File: config.mk
export PLATFORM = ihp-sg13g2
export DESIGN_NAME = dmem_bus_ctrl_flat
export DESIGN_NICKNAME = d
export VERILOG_FILES = /design/src/rtl/dmem_bus_ctrl_if.sv /design/src/rtl/dmem_bus_ctrl.sv /design/src/flat_wrapper.sv
export SDC_FILE = /design/constraint.sdc
export NUM_CORES = 1
export LEC_CHECK = 0
export BUFFER_PORTS_ARGS = -buffer_cell sg13g2_buf_2
export CAP_MARGIN = 20
export CORE_MARGIN = 24
export CORE_UTILIZATION = 48
export CTS_BUF_LIST = sg13g2_buf_16
export CTS_CLUSTER_DIAMETER = 150
export CTS_CLUSTER_SIZE = 7
export DETAILED_ROUTE_END_ITERATION = 6
export PLACE_DENSITY = 0.85
export SETUP_SLACK_MARGIN = 0.4
export SYNTH_ARGS = -nofsm -noshare
export SYNTH_HDL_FRONTEND = slang
export SYNTH_SLANG_ARGS = --single-unit
File: constraint.sdc
create_clock -name clk -period 1 [get_ports clk]
set_input_delay 0.05 -clock clk [delete_from_list [all_inputs] [get_ports clk]]
set_output_delay 0.05 -clock clk [all_outputs]
set_load 0.02 [all_outputs]
File: src/rtl/dmem_bus_ctrl_if.sv
// Bundle of MEM-stage request, pipeline status and external data-bus signals
// for the data-memory bus sequencer. The controller owns the master side.
interface dmem_bus_ctrl_if;
    logic        req_read;
    logic        req_write;
    logic [31:0] req_addr;
    logic [31:0] req_wdata;
    logic [1:0]  req_size;
    logic        req_unsigned;
    logic        stall;
    logic        done;
    logic        err;
    logic [31:0] rdata;
    logic [31:0] DAD;
    logic [31:0] ddt_out;
    logic        ddt_oe;
    logic [31:0] ddt_in;
    logic        MREQ;
    logic        WRITE;
    logic [1:0]  SIZE;
    logic        ACKD_n;
    logic [1:0]  dbg_state;

    modport master (
        input  req_read, req_write, req_addr, req_wdata, req_size, req_unsigned,
        input  ddt_in, ACKD_n,
        output stall, done, err, rdata,
        output DAD, ddt_out, ddt_oe, MREQ, WRITE, SIZE, dbg_state
    );

    modport slave (
        output req_read, req_write, req_addr, req_wdata, req_size, req_unsigned,
        output ddt_in, ACKD_n,
        input  stall, done, err, rdata,
        input  DAD, ddt_out, ddt_oe, MREQ, WRITE, SIZE, dbg_state
    );
endinterface

File: src/rtl/dmem_bus_ctrl.sv
// Data-memory bus sequencer: one load/store request becomes one handshaked
// bus transaction, with lane steering, load extension and ack timeout.
module dmem_bus_ctrl #(
    parameter int TIMEOUT = 16,
    parameter int CNT_W   = 5
) (
    input logic           clk,
    input logic           rst,
    dmem_bus_ctrl_if.master bus
);
    // Handshake: a request (req_read|req_write) is taken in IDLE when aligned;
    // the bus cycle runs while MREQ=1 and completes on the clock edge that
    // samples ACKD_n=0. stall holds the pipeline until the DONE/ABORT cycle.
    typedef enum logic [1:0] {IDLE, ACCESS, DONE, ABORT} state_t;

    state_t            state_q, state_d;
    logic              req, mis, accept, ack, timeout;
    logic [31:0]       addr_q, ddt_out_q, rdata_q, steer, load_ext;
    logic [1:0]        size_q;
    logic              dir_q, uns_q, mis_err_q;
    logic [CNT_W-1:0]  cnt_q;
    logic [7:0]        lane_b;
    logic [15:0]       lane_h;

    assign req     = bus.req_read | bus.req_write;
    assign ack     = ~bus.ACKD_n;
    assign timeout = (cnt_q == CNT_W'(TIMEOUT - 1));
    assign accept  = (state_q == IDLE) && req && !mis;

    always_comb begin
        mis = 1'b0;
        case (bus.req_size)
            2'b00:   mis = 1'b0;
            2'b01:   mis = bus.req_addr[0];
            2'b10:   mis = (bus.req_addr[1:0] != 2'b00);
            default: mis = 1'b1;
        endcase
    end

    always_comb begin
        steer = bus.req_wdata;
        case (bus.req_size)
            2'b00:   steer = {4{bus.req_wdata[7:0]}};
            2'b01:   steer = {2{bus.req_wdata[15:0]}};
            default: steer = bus.req_wdata;
        endcase
    end

    // Lane selection uses the latched address, not the live request.
    assign lane_b = bus.ddt_in[{addr_q[1:0], 3'b000} +: 8];
    assign lane_h = bus.ddt_in[{addr_q[1], 4'b0000} +: 16];

    always_comb begin
        load_ext = bus.ddt_in;
        case (size_q)
            2'b00:   load_ext = uns_q ? {24'h0, lane_b} : {{24{lane_b[7]}}, lane_b};
            2'b01:   load_ext = uns_q ? {16'h0, lane_h} : {{16{lane_h[15]}}, lane_h};
            default: load_ext = bus.ddt_in;
        endcase
    end

    always_comb begin
        state_d = state_q;
        case (state_q)
            IDLE:    if (accept) state_d = ACCESS;
            ACCESS:  begin
                // An ack on the final allowed cycle still completes normally.
                if (ack)          state_d = DONE;
                else if (timeout) state_d = ABORT;
            end
            DONE:    state_d = IDLE;
            ABORT:   state_d = IDLE;
            default: state_d = IDLE;
        endcase
    end

    always_ff @(posedge clk) begin
        if (rst) state_q <= IDLE;
        else     state_q <= state_d;
    end

    always_ff @(posedge clk) begin
        if (rst) begin
            addr_q    <= '0;
            size_q    <= '0;
            dir_q     <= 1'b0;
            uns_q     <= 1'b0;
            ddt_out_q <= '0;
            rdata_q   <= '0;
            cnt_q     <= '0;
            mis_err_q <= 1'b0;
        end else begin
            mis_err_q <= (state_q == IDLE) && req && mis;
            if (accept) begin
                addr_q    <= bus.req_addr;
                size_q    <= bus.req_size;
                dir_q     <= ~bus.req_read;
                uns_q     <= bus.req_unsigned;
                ddt_out_q <= steer;
                cnt_q     <= '0;
            end
            if (state_q == ACCESS) begin
                if (!ack)          cnt_q   <= cnt_q + CNT_W'(1);
                if (ack && !dir_q) rdata_q <= load_ext;
            end
        end
    end

    assign bus.MREQ      = (state_q == ACCESS);
    assign bus.WRITE     = (state_q == ACCESS) && dir_q;
    assign bus.ddt_oe    = (state_q == ACCESS) && dir_q;
    assign bus.done      = (state_q == DONE);
    assign bus.err       = mis_err_q || (state_q == ABORT);
    assign bus.stall     = accept || (state_q == ACCESS);
    assign bus.DAD       = {addr_q[31:2], 2'b00};
    assign bus.SIZE      = size_q;
    assign bus.ddt_out   = ddt_out_q;
    assign bus.rdata     = rdata_q;
    assign bus.dbg_state = state_q;
endmodule

File: src/flat_wrapper.sv
// flat-port wrapper written by rule: the top's interface ports become plain ports
module dmem_bus_ctrl_flat 
#(
    parameter int TIMEOUT = 16,
    parameter int CNT_W   = 5
)
  (clk, rst, bus_req_read, bus_req_write, bus_req_addr, bus_req_wdata, bus_req_size, bus_req_unsigned, bus_ddt_in, bus_ACKD_n, bus_stall, bus_done, bus_err, bus_rdata, bus_DAD, bus_ddt_out, bus_ddt_oe, bus_MREQ, bus_WRITE, bus_SIZE, bus_dbg_state);
  dmem_bus_ctrl_if bus_i ();
  input logic clk;
  input logic rst;
  input wire logic [$bits(bus_i.req_read)-1:0] bus_req_read;
  input wire logic [$bits(bus_i.req_write)-1:0] bus_req_write;
  input wire logic [$bits(bus_i.req_addr)-1:0] bus_req_addr;
  input wire logic [$bits(bus_i.req_wdata)-1:0] bus_req_wdata;
  input wire logic [$bits(bus_i.req_size)-1:0] bus_req_size;
  input wire logic [$bits(bus_i.req_unsigned)-1:0] bus_req_unsigned;
  input wire logic [$bits(bus_i.ddt_in)-1:0] bus_ddt_in;
  input wire logic [$bits(bus_i.ACKD_n)-1:0] bus_ACKD_n;
  output wire logic [$bits(bus_i.stall)-1:0] bus_stall;
  output wire logic [$bits(bus_i.done)-1:0] bus_done;
  output wire logic [$bits(bus_i.err)-1:0] bus_err;
  output wire logic [$bits(bus_i.rdata)-1:0] bus_rdata;
  output wire logic [$bits(bus_i.DAD)-1:0] bus_DAD;
  output wire logic [$bits(bus_i.ddt_out)-1:0] bus_ddt_out;
  output wire logic [$bits(bus_i.ddt_oe)-1:0] bus_ddt_oe;
  output wire logic [$bits(bus_i.MREQ)-1:0] bus_MREQ;
  output wire logic [$bits(bus_i.WRITE)-1:0] bus_WRITE;
  output wire logic [$bits(bus_i.SIZE)-1:0] bus_SIZE;
  output wire logic [$bits(bus_i.dbg_state)-1:0] bus_dbg_state;
  assign bus_i.req_read = bus_req_read;
  assign bus_i.req_write = bus_req_write;
  assign bus_i.req_addr = bus_req_addr;
  assign bus_i.req_wdata = bus_req_wdata;
  assign bus_i.req_size = bus_req_size;
  assign bus_i.req_unsigned = bus_req_unsigned;
  assign bus_i.ddt_in = bus_ddt_in;
  assign bus_i.ACKD_n = bus_ACKD_n;
  assign bus_stall = bus_i.stall;
  assign bus_done = bus_i.done;
  assign bus_err = bus_i.err;
  assign bus_rdata = bus_i.rdata;
  assign bus_DAD = bus_i.DAD;
  assign bus_ddt_out = bus_i.ddt_out;
  assign bus_ddt_oe = bus_i.ddt_oe;
  assign bus_MREQ = bus_i.MREQ;
  assign bus_WRITE = bus_i.WRITE;
  assign bus_SIZE = bus_i.SIZE;
  assign bus_dbg_state = bus_i.dbg_state;
  dmem_bus_ctrl #(.TIMEOUT(TIMEOUT), .CNT_W(CNT_W)) u_core (.clk(clk), .rst(rst), .bus(bus_i));
endmodule
======== After elaboration in Yosys (flattened, before gate mapping) ========
Index checks and enable logic that the tools add are counted.
word-level totals
  flip-flop bits (word level) ............. 108
  input port bits ......................... 104
  output and inout port bits .............. 106
  logic and storage cells ................. 52
operators by class
  $add $sub $neg .......................... 1
  equal/unequal tests ..................... 9
  shifts and indexed selects .............. 2
  multiplexer cells ....................... 12
  bitwise logic cells ..................... 3
  reduce and logical (&&, ||, !) cells .... 16
operator list
  operator                                                number
  one-hot mux 32 bit (2 select lines)                     2
  two-way mux 32 bit                                      2
  variable part select 32 x 6 -> 16 bit                   1
  variable part select 32 x 6 -> 8 bit                    1
  two-way mux 5 bit                                       3
  equality test 2 x 1 -> 1 bit (second input constant)    3
  equality test 2 bit (second input constant)             3
  zero test 2 bit                                         3
  two-way mux 2 bit                                       3
  one-hot mux 2 bit (3 select lines)                      1
  adder 5 x 1 -> 5 bit (second input constant)            1
  equality test 5 x 4 -> 1 bit (second input constant)    1
  logical AND 1 bit                                       5
  AND reduction 2 bit                                     2
  inequality test 3 x 2 -> 1 bit (second input constant)  1
  one-hot mux 1 bit (3 select lines)                      1
  zero test 1 bit                                         2
  logical OR 1 bit                                        2
  inequality test 2 x 1 -> 1 bit (second input constant)  1
  NOT 1 bit                                               2
  nonzero test 2 bit                                      1
  OR reduction 2 bit                                      1
  bitwise OR 1 bit                                        1

======== Logic depth before layout (Yosys ltp) ========
Gate-level depths: netlist of run 1.
  depth in word-level cells ............... 7
  mapped depth ............................ 8

======== Worst setup path before layout of run 1 ========
OpenSTA, ideal clock, no wires.
  path kind ............................... flip-flop to flip-flop
  start point ............................. register u_core.state_q[0], in the netlist u_core.bus.dbg_state[0]
  end point ............................... register u_core.rdata_q[18], in the netlist u_core.bus.rdata[18]
  arrival time ............................ 0.911 ns
  required time ........................... 0.862 ns
  slack ................................... -0.049 ns
  stages on the path, launching flop included .. 8
  cells stage by stage .................... dfrbpq_1 nand2b_1 inv_2 and2_1 buf_2 buf_2 o21ai_1 a221oi_1
on the way
  cells in the longest elaborated chain, start to end .. 2
RTL lines
  what                           line                  source
  from (decl)                    dmem_bus_ctrl.sv:16   state_t state_q, state_d;
  from (signal assigned)         dmem_bus_ctrl.sv:79   else state_q <= state_d;
  equality test 2 x 1 -> 1 bit   n/a
  net bus_MREQ                   flat_wrapper.sv:26    output wire logic [$bits(bus_i.MREQ)-1:0] bus_MREQ;
  AND reduction 2 bit (no line)  n/a
  to (signal assigned)           dmem_bus_ctrl.sv:104  if (ack && !dir_q) rdata_q <= load_ext;
  to (decl)                      dmem_bus_ctrl.sv:18   logic [31:0] addr_q, ddt_out_q, rdata_q, steer, load_ext;
The timed path passes the listed nets, and every way through them passes these cells.
A chain may end at the register's enable or synchronous reset.

======== Final worst setup path of run 1 ========
  start point ............................. register u_core.state_q[0], in the netlist u_core.bus.dbg_state[0]
  end point ............................... register u_core.cnt_q[4]
on the way
  cells in the longest elaborated chain, start to end .. 6
  elaborated cells between the ends (all ways) .. 7
  classes of those cells .................. eq/ne: 1; mux: 3; reduce/logical: 3
RTL lines
  what                            line                  source
  zero test 2 bit                 dmem_bus_ctrl.sv:28   assign accept = (state_q == IDLE) && req && !mis;
  logical AND 1 bit (2 in a row)  dmem_bus_ctrl.sv:28
  two-way mux 5 bit               dmem_bus_ctrl.sv:94   if (accept) begin
  two-way mux 5 bit               dmem_bus_ctrl.sv:103  if (!ack) cnt_q <= cnt_q + CNT_W'(1);
  two-way mux 5 bit *             dmem_bus_ctrl.sv:102  if (state_q == ACCESS) begin
  to (signal assigned)            dmem_bus_ctrl.sv:103
  to (decl)                       dmem_bus_ctrl.sv:21   logic [CNT_W-1:0] cnt_q;
Mark *: on every way between the ends. The rest lies on a longest branch, timed or not.

==> impl_metrics.yaml, run 1 <==
sta:
  fin_crit_sh: 1.22
  period_needed_ns: 1.22
  slew_viol_final: 0
  rsz0062_at_grt: "true"
  skew_ns: 0.00941
  max-slew-margin-rel: 0.887
  fmax_mhz: 817
  finalHoldViolCount: 0
  fin_ws_ns: -0.223
  worst_slew_pin_slew_ns: 0.282
  report.final.setup_viol: 112
  drv_fanout: 1
cts:
  clk_pin_slew_worst_paths_ns: 0.03
  htree_levels: 4
  cts_buffer_depth: 2
  clock_latency_ns: 0.22
  cts_buffers: 17
  cts.sinks: 108
  cts_tree: "built"
  cts_root_buf: "buf_16"
yosys:
  avgSynthCellArea_sq_um: 16.8
  synth.area.top_cells: "dfrbpq_1 (49%), a21oi_1 (8.4%), a221oi_1 (6.3%), nand2b_1 (5.3%), nand2_1 (4.5%)"
  ys_seq_elements: 108
  synth_comb_area_leader: "compound AO/OA/AOI/OAI gates"
  synth_top_flop_cell: "dfrbpq_1"
  synth_top_area_frac: 0.486
  synthMuxAreaShare: 0.0503
  ys_seq_area_frac: 0.486
  yosys_warnings: 1
  synth_compound_area_frac: 0.195
  netlist-cell-type-count: 33
  syn_area_sq_um: 10900
  synth_simple_gate_area_share: 0.165
  postSynthCellCount: 650
  yosys.cell_count.top_type: "dfrbpq_1"
  ys_top_cells_by_count: "dfrbpq_1 (108), a21oi_1 (101), nand2_1 (67)"
  synthXorXnorAreaFrac: 0.00533
  synth_top_cell_by_area: "dfrbpq_1"
power_and_ir_drop:
  p_seq_frac: 0.493
  p_int_uw: 10300
  p_per_area_nw_per_um2: 701
  irDropWorstVdd_mv: 6.63
  sw_frac_of_total: 0.203
  clockPowerShare: 0.291
  combPwrFrac: 0.215
  p_leak_uw: 0.478
  switching_power_uw: 2640
detailed_routing:
  drc: 0
  routedWlPerCell_microns: 33.6
  num_vias: 6596
  dr.pass1.iters: 5
  ant_nets: 0
  routed_wl_mm: 36.2
  drtIter0Drc: 672
  via_per_inst: 6.14
place:
  place_inst: 990
  placed_area_sq_um: 14200
  post-dp-hpwl_mm: 23.0
  port_buffers: 207
  gp_congestion: 0.564
die:
  die-area_sq_um: 39500
  ios: 210
  rows: 39
  tap-cell-count: 0
  die_w_microns: 199
  die_height_microns: 199
  coreArea_sq_um: 22100
  start_util: 0.492
grt:
  grt_pass1_wl_mm: 45.9
  grt_util_all_layers: 0.104
  grt_pass1_vias: 6176
  antenna_found_initial: 0
  grt_max_degree: 17
  grt_overflow: 0
critical_path:
  crit_family: "buffers and inverters"
  timing.critical_path.buf_inv: 6
  path_cells: "buf_1 > buf_2 > buf_8 > nand2b_2 > buf_2 > buf_2 > buf_2 > or3_1 > or2_1 > a21oi_1"
  worst_ep_arrival_time_ns: 1.31
  required_ns: 1.09
  crit_slowest_cell: "dfrbpq_2"
  crit_top_cell: "buf_2"
  worstPathMaxFanout: 2
  end_kind: "flop"
  cp-start-kind: "flop"
  critPathMaxStageDelay_ns: 0.19
  crit_type: "reg -> reg"
layout:
  final_cell_count_no_fill: 1075
  drive_gt1_frac: 0.465
  area_growth_syn_to_layout_pct: 69.9
  utilization: 0.835
  finalNetCount: 1177
  diodes: 0
  n_fill_cell: 694
  final_cell_area_sq_um: 18500
run:
  maxCapViolations: 0
status:
  status: "finished, violations left"
  violations: "fanout limit, setup timing"
worst_hold_path:
  hold_path_class: "in -> reg"
## cell families after synthesis
group | Yosys count
xor gates and xnor gates | 4
other | 2
and+or+nand+nor | 208
DFF | 108
buffers and inverters | 101
muxes | 28
AOI/OAI and AO/OA | 199
## per-layer routing
| metal | vias to the layer above | wire, microns | global-route usage |
|---|---|---|---|
| Metal1 | 3072 | - | - |
| Metal2 | 3123 | 19400 | 0.276 |
| Metal3 | 392 | 13900 | 0.150 |
| Metal4 | 9 | 2790 | 0.00486 |
| Metal5 | - | 41 | 0 |
## placed cells by master, fill, tap and decap left out, types with 2 or more instances in the layout
cell	n
tiehi	108
a21oi_2	20
a221oi_1	47
inv_1	11
or3_1	2
buf_2	161
buf_4	5
nor2b_1	18
nor2_2	10
a21oi_1	81
nor2_1	7
nand2b_2	2
nor3_2	11
buf_16	51
buf_1	49
nand2_1	7
tielo	2
dlygate4sd3_1	33
buf_8	107
nand2b_1	62
a21o_1	16
dfrbpq_1	42
and2_2	3
mux4_1	2
dfrbpq_2	66
nand2_2	61
and2_1	10
xor2_1	3
nand3_1	3
or2_1	4
nor3_1	2
o21ai_1	35
nand4_1	2
mux2_1	26
## worst reg2reg max path, stage delays in order (launching register included)
cell,delay (ns)
dfrbpq_2,0.19
buf_1,0.07
buf_2,0.08
buf_8,0.07
nand2b_2,0.07
buf_2,0.09
buf_2,0.07
buf_2,0.07
or3_1,0.17
or2_1,0.14
a21oi_1,0.07
## power by group through the flow
stage | clock network (uW) | logic (uW) | registers, uW
floorplan | 0 | 1040 | 6420
global placement | 0 | 1720 | 6340
detailed placement | 0 | 1760 | 6350
CTS | 3780 | 2300 | 6320
global route | 3960 | 2930 | 6420
finish | 3780 | 2800 | 6400
## area by class of cell
cell class	count	area [sq um]	share of cell area
clock buffers	17	771	0.0417
multi-input cells	439	4960	0.268
inverters	8	49.0	0.00265
tie cells	110	798	0.0432
repair buffers	389	6490	0.351
flip-flops and latches	108	5410	0.292
clock inverters	4	21.8	0.00118
## per-stage QoR
step	total power, uW	TNS [ns]	setup WS [ns]	hold slack [ns]
finish	13000	-15.09	-0.223	0.0109
detailed placement	8110	-6.25	-0.144	0.219
CTS	12400	-11.78	-0.205	0.00248
global placement	8070	-4.25	-0.100	0.214
global route	13300	-21.25	-0.279	0.0142
floorplan	7460	0	0.0157	0.149
## sequential cells by signal (all words and copies together) (netlist names), 2 cells and up
name                  flops
u_core.bus.rdata         32
u_core.bus.SIZE           2
u_core.addr_q            32
u_core.bus.dbg_state      2
u_core.cnt_q              5
u_core.bus.ddt_out       32
## what timing repair did
action,CTS,global route
gates resized for setup,134,172
setup buffers,18,13
pin swaps,56,49
hold endpoints to repair,32,1
cloned,0,0
hold buffers,32,1
endpoints found under the setup margin,130,171
## worst paths after layout
path / startpoint / to / slack (ns) / cells after the start
max: u_core.bus.dbg_state[0]$_SDFFE_PP0P_ / u_core.cnt_q[4]$_SDFF_PP0_ / -0.22 / 10
min: bus_req_addr[3] / u_core.addr_q[3]$_SDFFE_PP0P_ / 0.01 / 3
max reg2reg: u_core.bus.dbg_state[0]$_SDFFE_PP0P_ / u_core.cnt_q[4]$_SDFF_PP0_ / -0.22 / 10
min reg2reg: u_core.bus.ddt_out[27]$_SDFFE_PP0P_ / u_core.bus.ddt_out[27]$_SDFFE_PP0P_ / 0.30 / 2
No activity file was read; power rests on OpenSTA's default activity.
==> run 2: changes to the inputs <==
PLACE_DENSITY = 0.79   (was 0.85)
==> impl_metrics.yaml, run 2 (synthesis gave the netlist of run 1 again) <==
grt:
  grt_max_degree: 17
  grt_pass1_vias: 5957
  grt_pass1_wl_mm: 43.1
  grt_overflow: 0
  grt_util_all_layers: 0.0978
  antenna_found_initial: 0
critical_path:
  worst_r2r_path_depth: 9
  r2r_start: "u_core.bus.dbg_state[0]$_SDFFE_PP0P_"
  r2r_end: "u_core.addr_q[22]$_SDFFE_PP0P_"
  crit_top_cell: "buf_16"
  crit_type: "reg -> reg"
  required_ns: 1.08
  worstPathMaxFanout: 8
  worst_ep_arrival_time_ns: 1.21
  timing.critical_path.buf_inv: 5
  crit_family: "buffers and inverters"
  end_kind: "flop"
  r2r_setup_slack_ns: -0.13
  cp-start-kind: "flop"
  critPathMaxStageDelay_ns: 0.18
  path_cells: "or2_1 > a221oi_1 > buf_2 > buf_8 > buf_16 > buf_16 > buf_16 > nand2_2 > a21oi_2"
  crit_slowest_cell: "dfrbpq_2"
sta:
  finalHoldViolCount: 0
  period_needed_ns: 1.13
  max-slew-margin-rel: 0.903
  finalSetupTns_ns: -6.95
  slew_viol_final: 0
  whs_ns: 0.0242
  worst_slew_pin_slew_ns: 0.244
  fmax_mhz: 889
  drv_fanout: 1
  report.final.setup_viol: 105
  fin_ws_ns: -0.125
  skew_ns: 0.00370
  fin_crit_sh: 1.13
  rsz0062_at_grt: "true"
detailed_routing:
  dr.pass1.iters: 5
  num_vias: 6218
  routedWlPerCell_microns: 31.5
  via_per_inst: 5.85
  drc: 0
  drtIter0Drc: 484
  routed_wl_mm: 33.4
  ant_nets: 0
die:
  ios: 210
  coreArea_sq_um: 22100
  die-area_sq_um: 39500
  start_util: 0.492
  die_w_microns: 199
  rows: 39
  die_height_microns: 199
  tap-cell-count: 0
place:
  place_inst: 985
  post-dp-hpwl_mm: 22.4
  port_buffers: 207
  gp_congestion: 0.593
layout:
  final_cell_count_no_fill: 1062
  mostFrequentLayoutCells: "buf_2 (140), tiehi (108), buf_8 (107), a21oi_1 (78), dfrbpq_2 (65)"
  area_growth_syn_to_layout_pct: 64.9
  drive_gt1_frac: 0.444
  diodes: 0
  finalNetCount: 1155
  final_common_cell: "buf_2"
cts:
  htree_levels: 4
  clk_pin_slew_worst_paths_ns: 0.03
  cts_buffers: 17
  cts_root_buf: "buf_16"
  cts_tree: "built"
  cts_buffer_depth: 2
  clock_latency_ns: 0.22
  cts.sinks: 108
power_and_ir_drop:
  irDropWorstVdd_mv: 10.9
  p_per_area_nw_per_um2: 712
  power_uw: 12800
  p_leak_uw: 0.496
worst_hold_path:
  holdPathEnd: "u_core.addr_q[6]$_SDFFE_PP0P_"
  hold_depth: 3
  min_from: "bus_req_addr[6]"
  hold_path_class: "in -> reg"
status:
  violations: "fanout limit, setup timing"
  status: "finished, violations left"
run:
  maxCapViolations: 0
==> run 2: cell types whose count changed in the layout (fill, tap and decap cells not counted), moves of 2 or more <==
cell     before  now
nor3_2       11   13
buf_16       51   40
a21oi_2      20   23
inv_1        11   20
nor3_1        2    0
buf_1        49   57
buf_4         5    7
buf_2       161  140
a21oi_1      81   78
==> run 2: worst min-delay path: stages <==
cell	delay (ns)
buf_2	0.07
nand2_2	0.03
a21oi_1	0.05
==> run 2: how the worst max path moves through the flow <==
| stage | from | to | cells past startpoint |
|---|---|---|---|
| final | u_core.bus.dbg_state[0]$_SDFFE_PP0P_ | u_core.addr_q[22]$_SDFFE_PP0P_ | 9 |
| after floorplan | u_core.addr_q[1]$_SDFFE_PP0P_ | u_core.bus.rdata[23]$_SDFFE_PP0P_ | 6 |
| after global placement | bus_req_size[0] | u_core.bus.ddt_out[31]$_SDFFE_PP0P_ | 8 |
| after CTS | u_core.bus.dbg_state[1]$_SDFFE_PP0P_ | bus_stall | 7 |
| after global routing | u_core.bus.dbg_state[1]$_SDFFE_PP0P_ | u_core.bus.ddt_out[0]$_SDFFE_PP0P_ | 9 |
| after detailed placement | bus_req_size[0] | u_core.bus.ddt_out[17]$_SDFFE_PP0P_ | 8 |
==> run 2: repair_timing <==
action | CTS | global route
endpoints found under the hold margin | 32 | 1
cloned | 0 | 0
endpoints found under the setup margin | 122 | 190
pin swaps | 53 | 18
hold buffers | 32 | 1
resized for setup | 79 | 177
setup buffers | 12 | 2
==> run 2: per-layer routing <==
| layer | vias up | wire, microns | global-route usage |
|---|---|---|---|
| Metal3 | 267 | 13600 | 0.149 |
| Metal4 | 2 | 1540 | 0.00282 |
| Metal2 | 2909 | 18200 | 0.251 |
| Metal5 | - | 1 | 0 |
| Metal1 | 3040 | - | - |
==> run 2: cell type report <==
class                           instances  area [sq um]
Timing Repair Buffer                  367          5890
Sequential cell                       108          5410
Multi-Input combinational cell        439          4970
Fill cell                             721          4190
Tie cell                              110           798
Clock buffer                           17           771
Clock inverter                         13          70.8
Inverter                                8          49.0
==> run 2: through the flow <==
step | setup slack, ns | cell area [sq um] | utilization
after floorplan | 0.0157 | 12100 | -
after global placement | -0.0836 | 14100 | 0.638
after detailed placement | -0.109 | 14100 | 0.638
after CTS | -0.115 | 16500 | 0.746
after global routing | -0.189 | 18000 | 0.811
final | -0.125 | 18000 | 0.811
==> run 2: where the power goes <==
part	internal (uW)	switching, uW	total (uW)
sequential	6250	151	6400
clock	2490	1320	3810
combinational	1470	1100	2570
==> run 3: changes to the inputs <==
BUFFER_PORTS_ARGS = -buffer_cell sg13g2_buf_4   (was -buffer_cell sg13g2_buf_2)
HOLD_SLACK_MARGIN = 0.03   (was not set)
TNS_END_PERCENT = 20   (was not set)
==> impl_metrics.yaml, run 3 (synthesis gave the netlist of run 1 again) <==
critical_path:
  cp-startpoint: "u_core.bus.dbg_state[1]$_SDFFE_PP0P_"
  worst_ep_arrival_time_ns: 1.22
  required_ns: 1.06
  worst_r2r_path_depth: 9
  r2r_end: "u_core.bus.rdata[24]$_SDFFE_PP0P_"
  crit_type: "reg -> reg"
  cp-start-kind: "flop"
  worstPathMaxFanout: 8
  r2r_setup_slack_ns: -0.16
  critPathCapture: "u_core.bus.rdata[24]$_SDFFE_PP0P_"
  r2r_start: "u_core.bus.dbg_state[1]$_SDFFE_PP0P_"
  end_kind: "flop"
power_and_ir_drop:
  p_per_area_nw_per_um2: 703
  switching_power_uw: 2560
  p_leak_uw: 0.482
  p_int_uw: 10100
  p_seq_frac: 0.501
  clockPowerShare: 0.301
  power_uw: 12700
  sw_frac_of_total: 0.201
  irDropWorstVdd_mv: 10.2
  combPwrFrac: 0.198
layout:
  final_common_cell: "buf_4"
  final_cell_area_sq_um: 18100
  diodes: 0
  drive_gt1_frac: 0.377
  final_cell_count_no_fill: 1086
  mostFrequentLayoutCells: "buf_4 (172), tiehi (108), a21oi_1 (80), buf_8 (73), dfrbpq_1 (73)"
  finalNetCount: 1177
  n_fill_cell: 732
  area_growth_syn_to_layout_pct: 65.9
die:
  tap-cell-count: 0
  die_w_microns: 199
  start_util: 0.492
  ios: 210
  die_height_microns: 199
  rows: 39
  die-area_sq_um: 39500
  coreArea_sq_um: 22100
sta:
  drv_fanout: 1
  slew_viol_final: 0
  report.final.setup_viol: 97
  finalHoldViolCount: 0
  skew_ns: 0.00579
  worst_slew_pin_slew_ns: 0.244
  fin_ws_ns: -0.164
  whs_ns: 0.0694
  max-slew-margin-rel: 0.903
  fmax_mhz: 859
  rsz0062_at_grt: "true"
  period_needed_ns: 1.16
  fin_crit_sh: 1.16
cts:
  clock_latency_ns: 0.22
  cts_tree: "built"
  cts.sinks: 108
  cts_buffers: 17
  htree_levels: 4
  cts_buffer_depth: 2
  clk_pin_slew_worst_paths_ns: 0.03
  cts_root_buf: "buf_16"
detailed_routing:
  dr.pass1.iters: 5
  routed_wl_mm: 34.9
  dr.max_layer_used: "Metal5"
  drc: 0
  wl_metal4_mm: 2.37
  num_vias: 6576
  wl_metal3_mm: 13.5
  via_per_inst: 6.06
  ant_nets: 0
  wl_metal2_mm: 19.0
  routedWlPerCell_microns: 32.1
  drtIter0Drc: 592
place:
  port_buffers: 207
  post-dp-hpwl_mm: 24.4
  placed_area_sq_um: 14900
  pre_cts_ws_ns: -0.195
  gp_congestion: 0.606
  place_inst: 994
grt:
  grt_overflow: 0
  grt_util_all_layers: 0.108
  grt_pass1_vias: 6355
  grt_max_degree: 17
  grt_pass1_wl_mm: 47.7
  antenna_found_initial: 0
status:
  violations: "fanout limit, setup timing"
  status: "finished, violations left"
run:
  maxCapViolations: 0
worst_hold_path:
  hold_path_class: "in -> reg"
[run 3: cell types whose count changed in the layout (fill, tap and decap cells not counted), moves of 5 or more]
| cell | previous run | this run |
|---|---|---|
| buf_16 | 40 | 30 |
| buf_2 | 140 | 31 |
| buf_4 | 7 | 172 |
| buf_8 | 107 | 73 |
| dfrbpq_1 | 43 | 73 |
| dfrbpq_2 | 65 | 35 |
| dlygate4sd3_1 | 33 | 45 |
| nand2_1 | 8 | 44 |
| nand2_2 | 60 | 24 |
| nor2_1 | 7 | 12 |
| nor2_2 | 10 | 5 |
[run 3: power groups by stage]
| stage | clock [uW] | sequential [uW] | combinational, uW |
|---|---|---|---|
| after floorplan | 0 | 6420 | 965 |
| after global placement | 0 | 6350 | 1810 |
| after detailed placement | 0 | 6370 | 1860 |
| after CTS | 3870 | 6330 | 2180 |
| after global routing | 4040 | 6390 | 2650 |
| final | 3820 | 6370 | 2510 |
[run 3: how the worst min path moves through the flow]
stage | endpoint | from | depth (start not counted)
after floorplan | u_core.bus.rdata[0]$_SDFFE_PP0P_ | bus_ddt_in[0] | 2
after global placement | u_core.addr_q[19]$_SDFFE_PP0P_ | bus_req_addr[19] | 3
after detailed placement | u_core.bus.rdata[6]$_SDFFE_PP0P_ | bus_ddt_in[6] | 3
after CTS | u_core.addr_q[1]$_SDFFE_PP0P_ | bus_req_addr[1] | 4
final | u_core.bus.rdata[31]$_SDFFE_PP0P_ | bus_ddt_in[31] | 3
after global routing | u_core.bus.rdata[16]$_SDFFE_PP0P_ | bus_ddt_in[16] | 3
[run 3: critical path: stages, from the launching register on]
cell      delay (ns)
dfrbpq_2        0.18
buf_4           0.07
buf_8           0.07
nand2b_2        0.13
inv_4           0.04
and2_2          0.12
buf_8           0.11
buf_8           0.08
o21ai_1         0.08
a221oi_1        0.13
[run 3: through the flow]
step | utilization | setup TNS (ns)
2_1_floorplan | - | 0
3_5_place_dp | 0.674 | -12.33
4_1_cts | 0.774 | -4.17
3_3_place_gp | 0.674 | -9.16
6_report | 0.816 | -7.12
5_1_grt | 0.816 | -12.80
[run 3: area by class of cell]
class | instances | area [sq um] | area share
clock buffers | 17 | 771 | 0.0427
clock inverters | 15 | 81.6 | 0.00452
inverters | 8 | 49.0 | 0.00271
multi-input cells | 439 | 4790 | 0.265
flip-flops and latches | 108 | 5350 | 0.296
tie cells | 110 | 798 | 0.0442
repair buffers | 389 | 6220 | 0.344
[run 3: timing repair]
item                                    4_1_cts  5_1_grt
endpoints found under the hold margin        45        0
gates resized for setup                      87      125
pin swaps                                    31       34
setup buffers                                 6        9
hold buffers                                 45        0
endpoints found under the setup margin      143      196
[run 3: routing by layer]
layer,up-vias,GRT usage
Metal1,3094,-
Metal2,3091,0.287
Metal3,374,0.156
Metal4,17,0.00588
Metal5,-,0
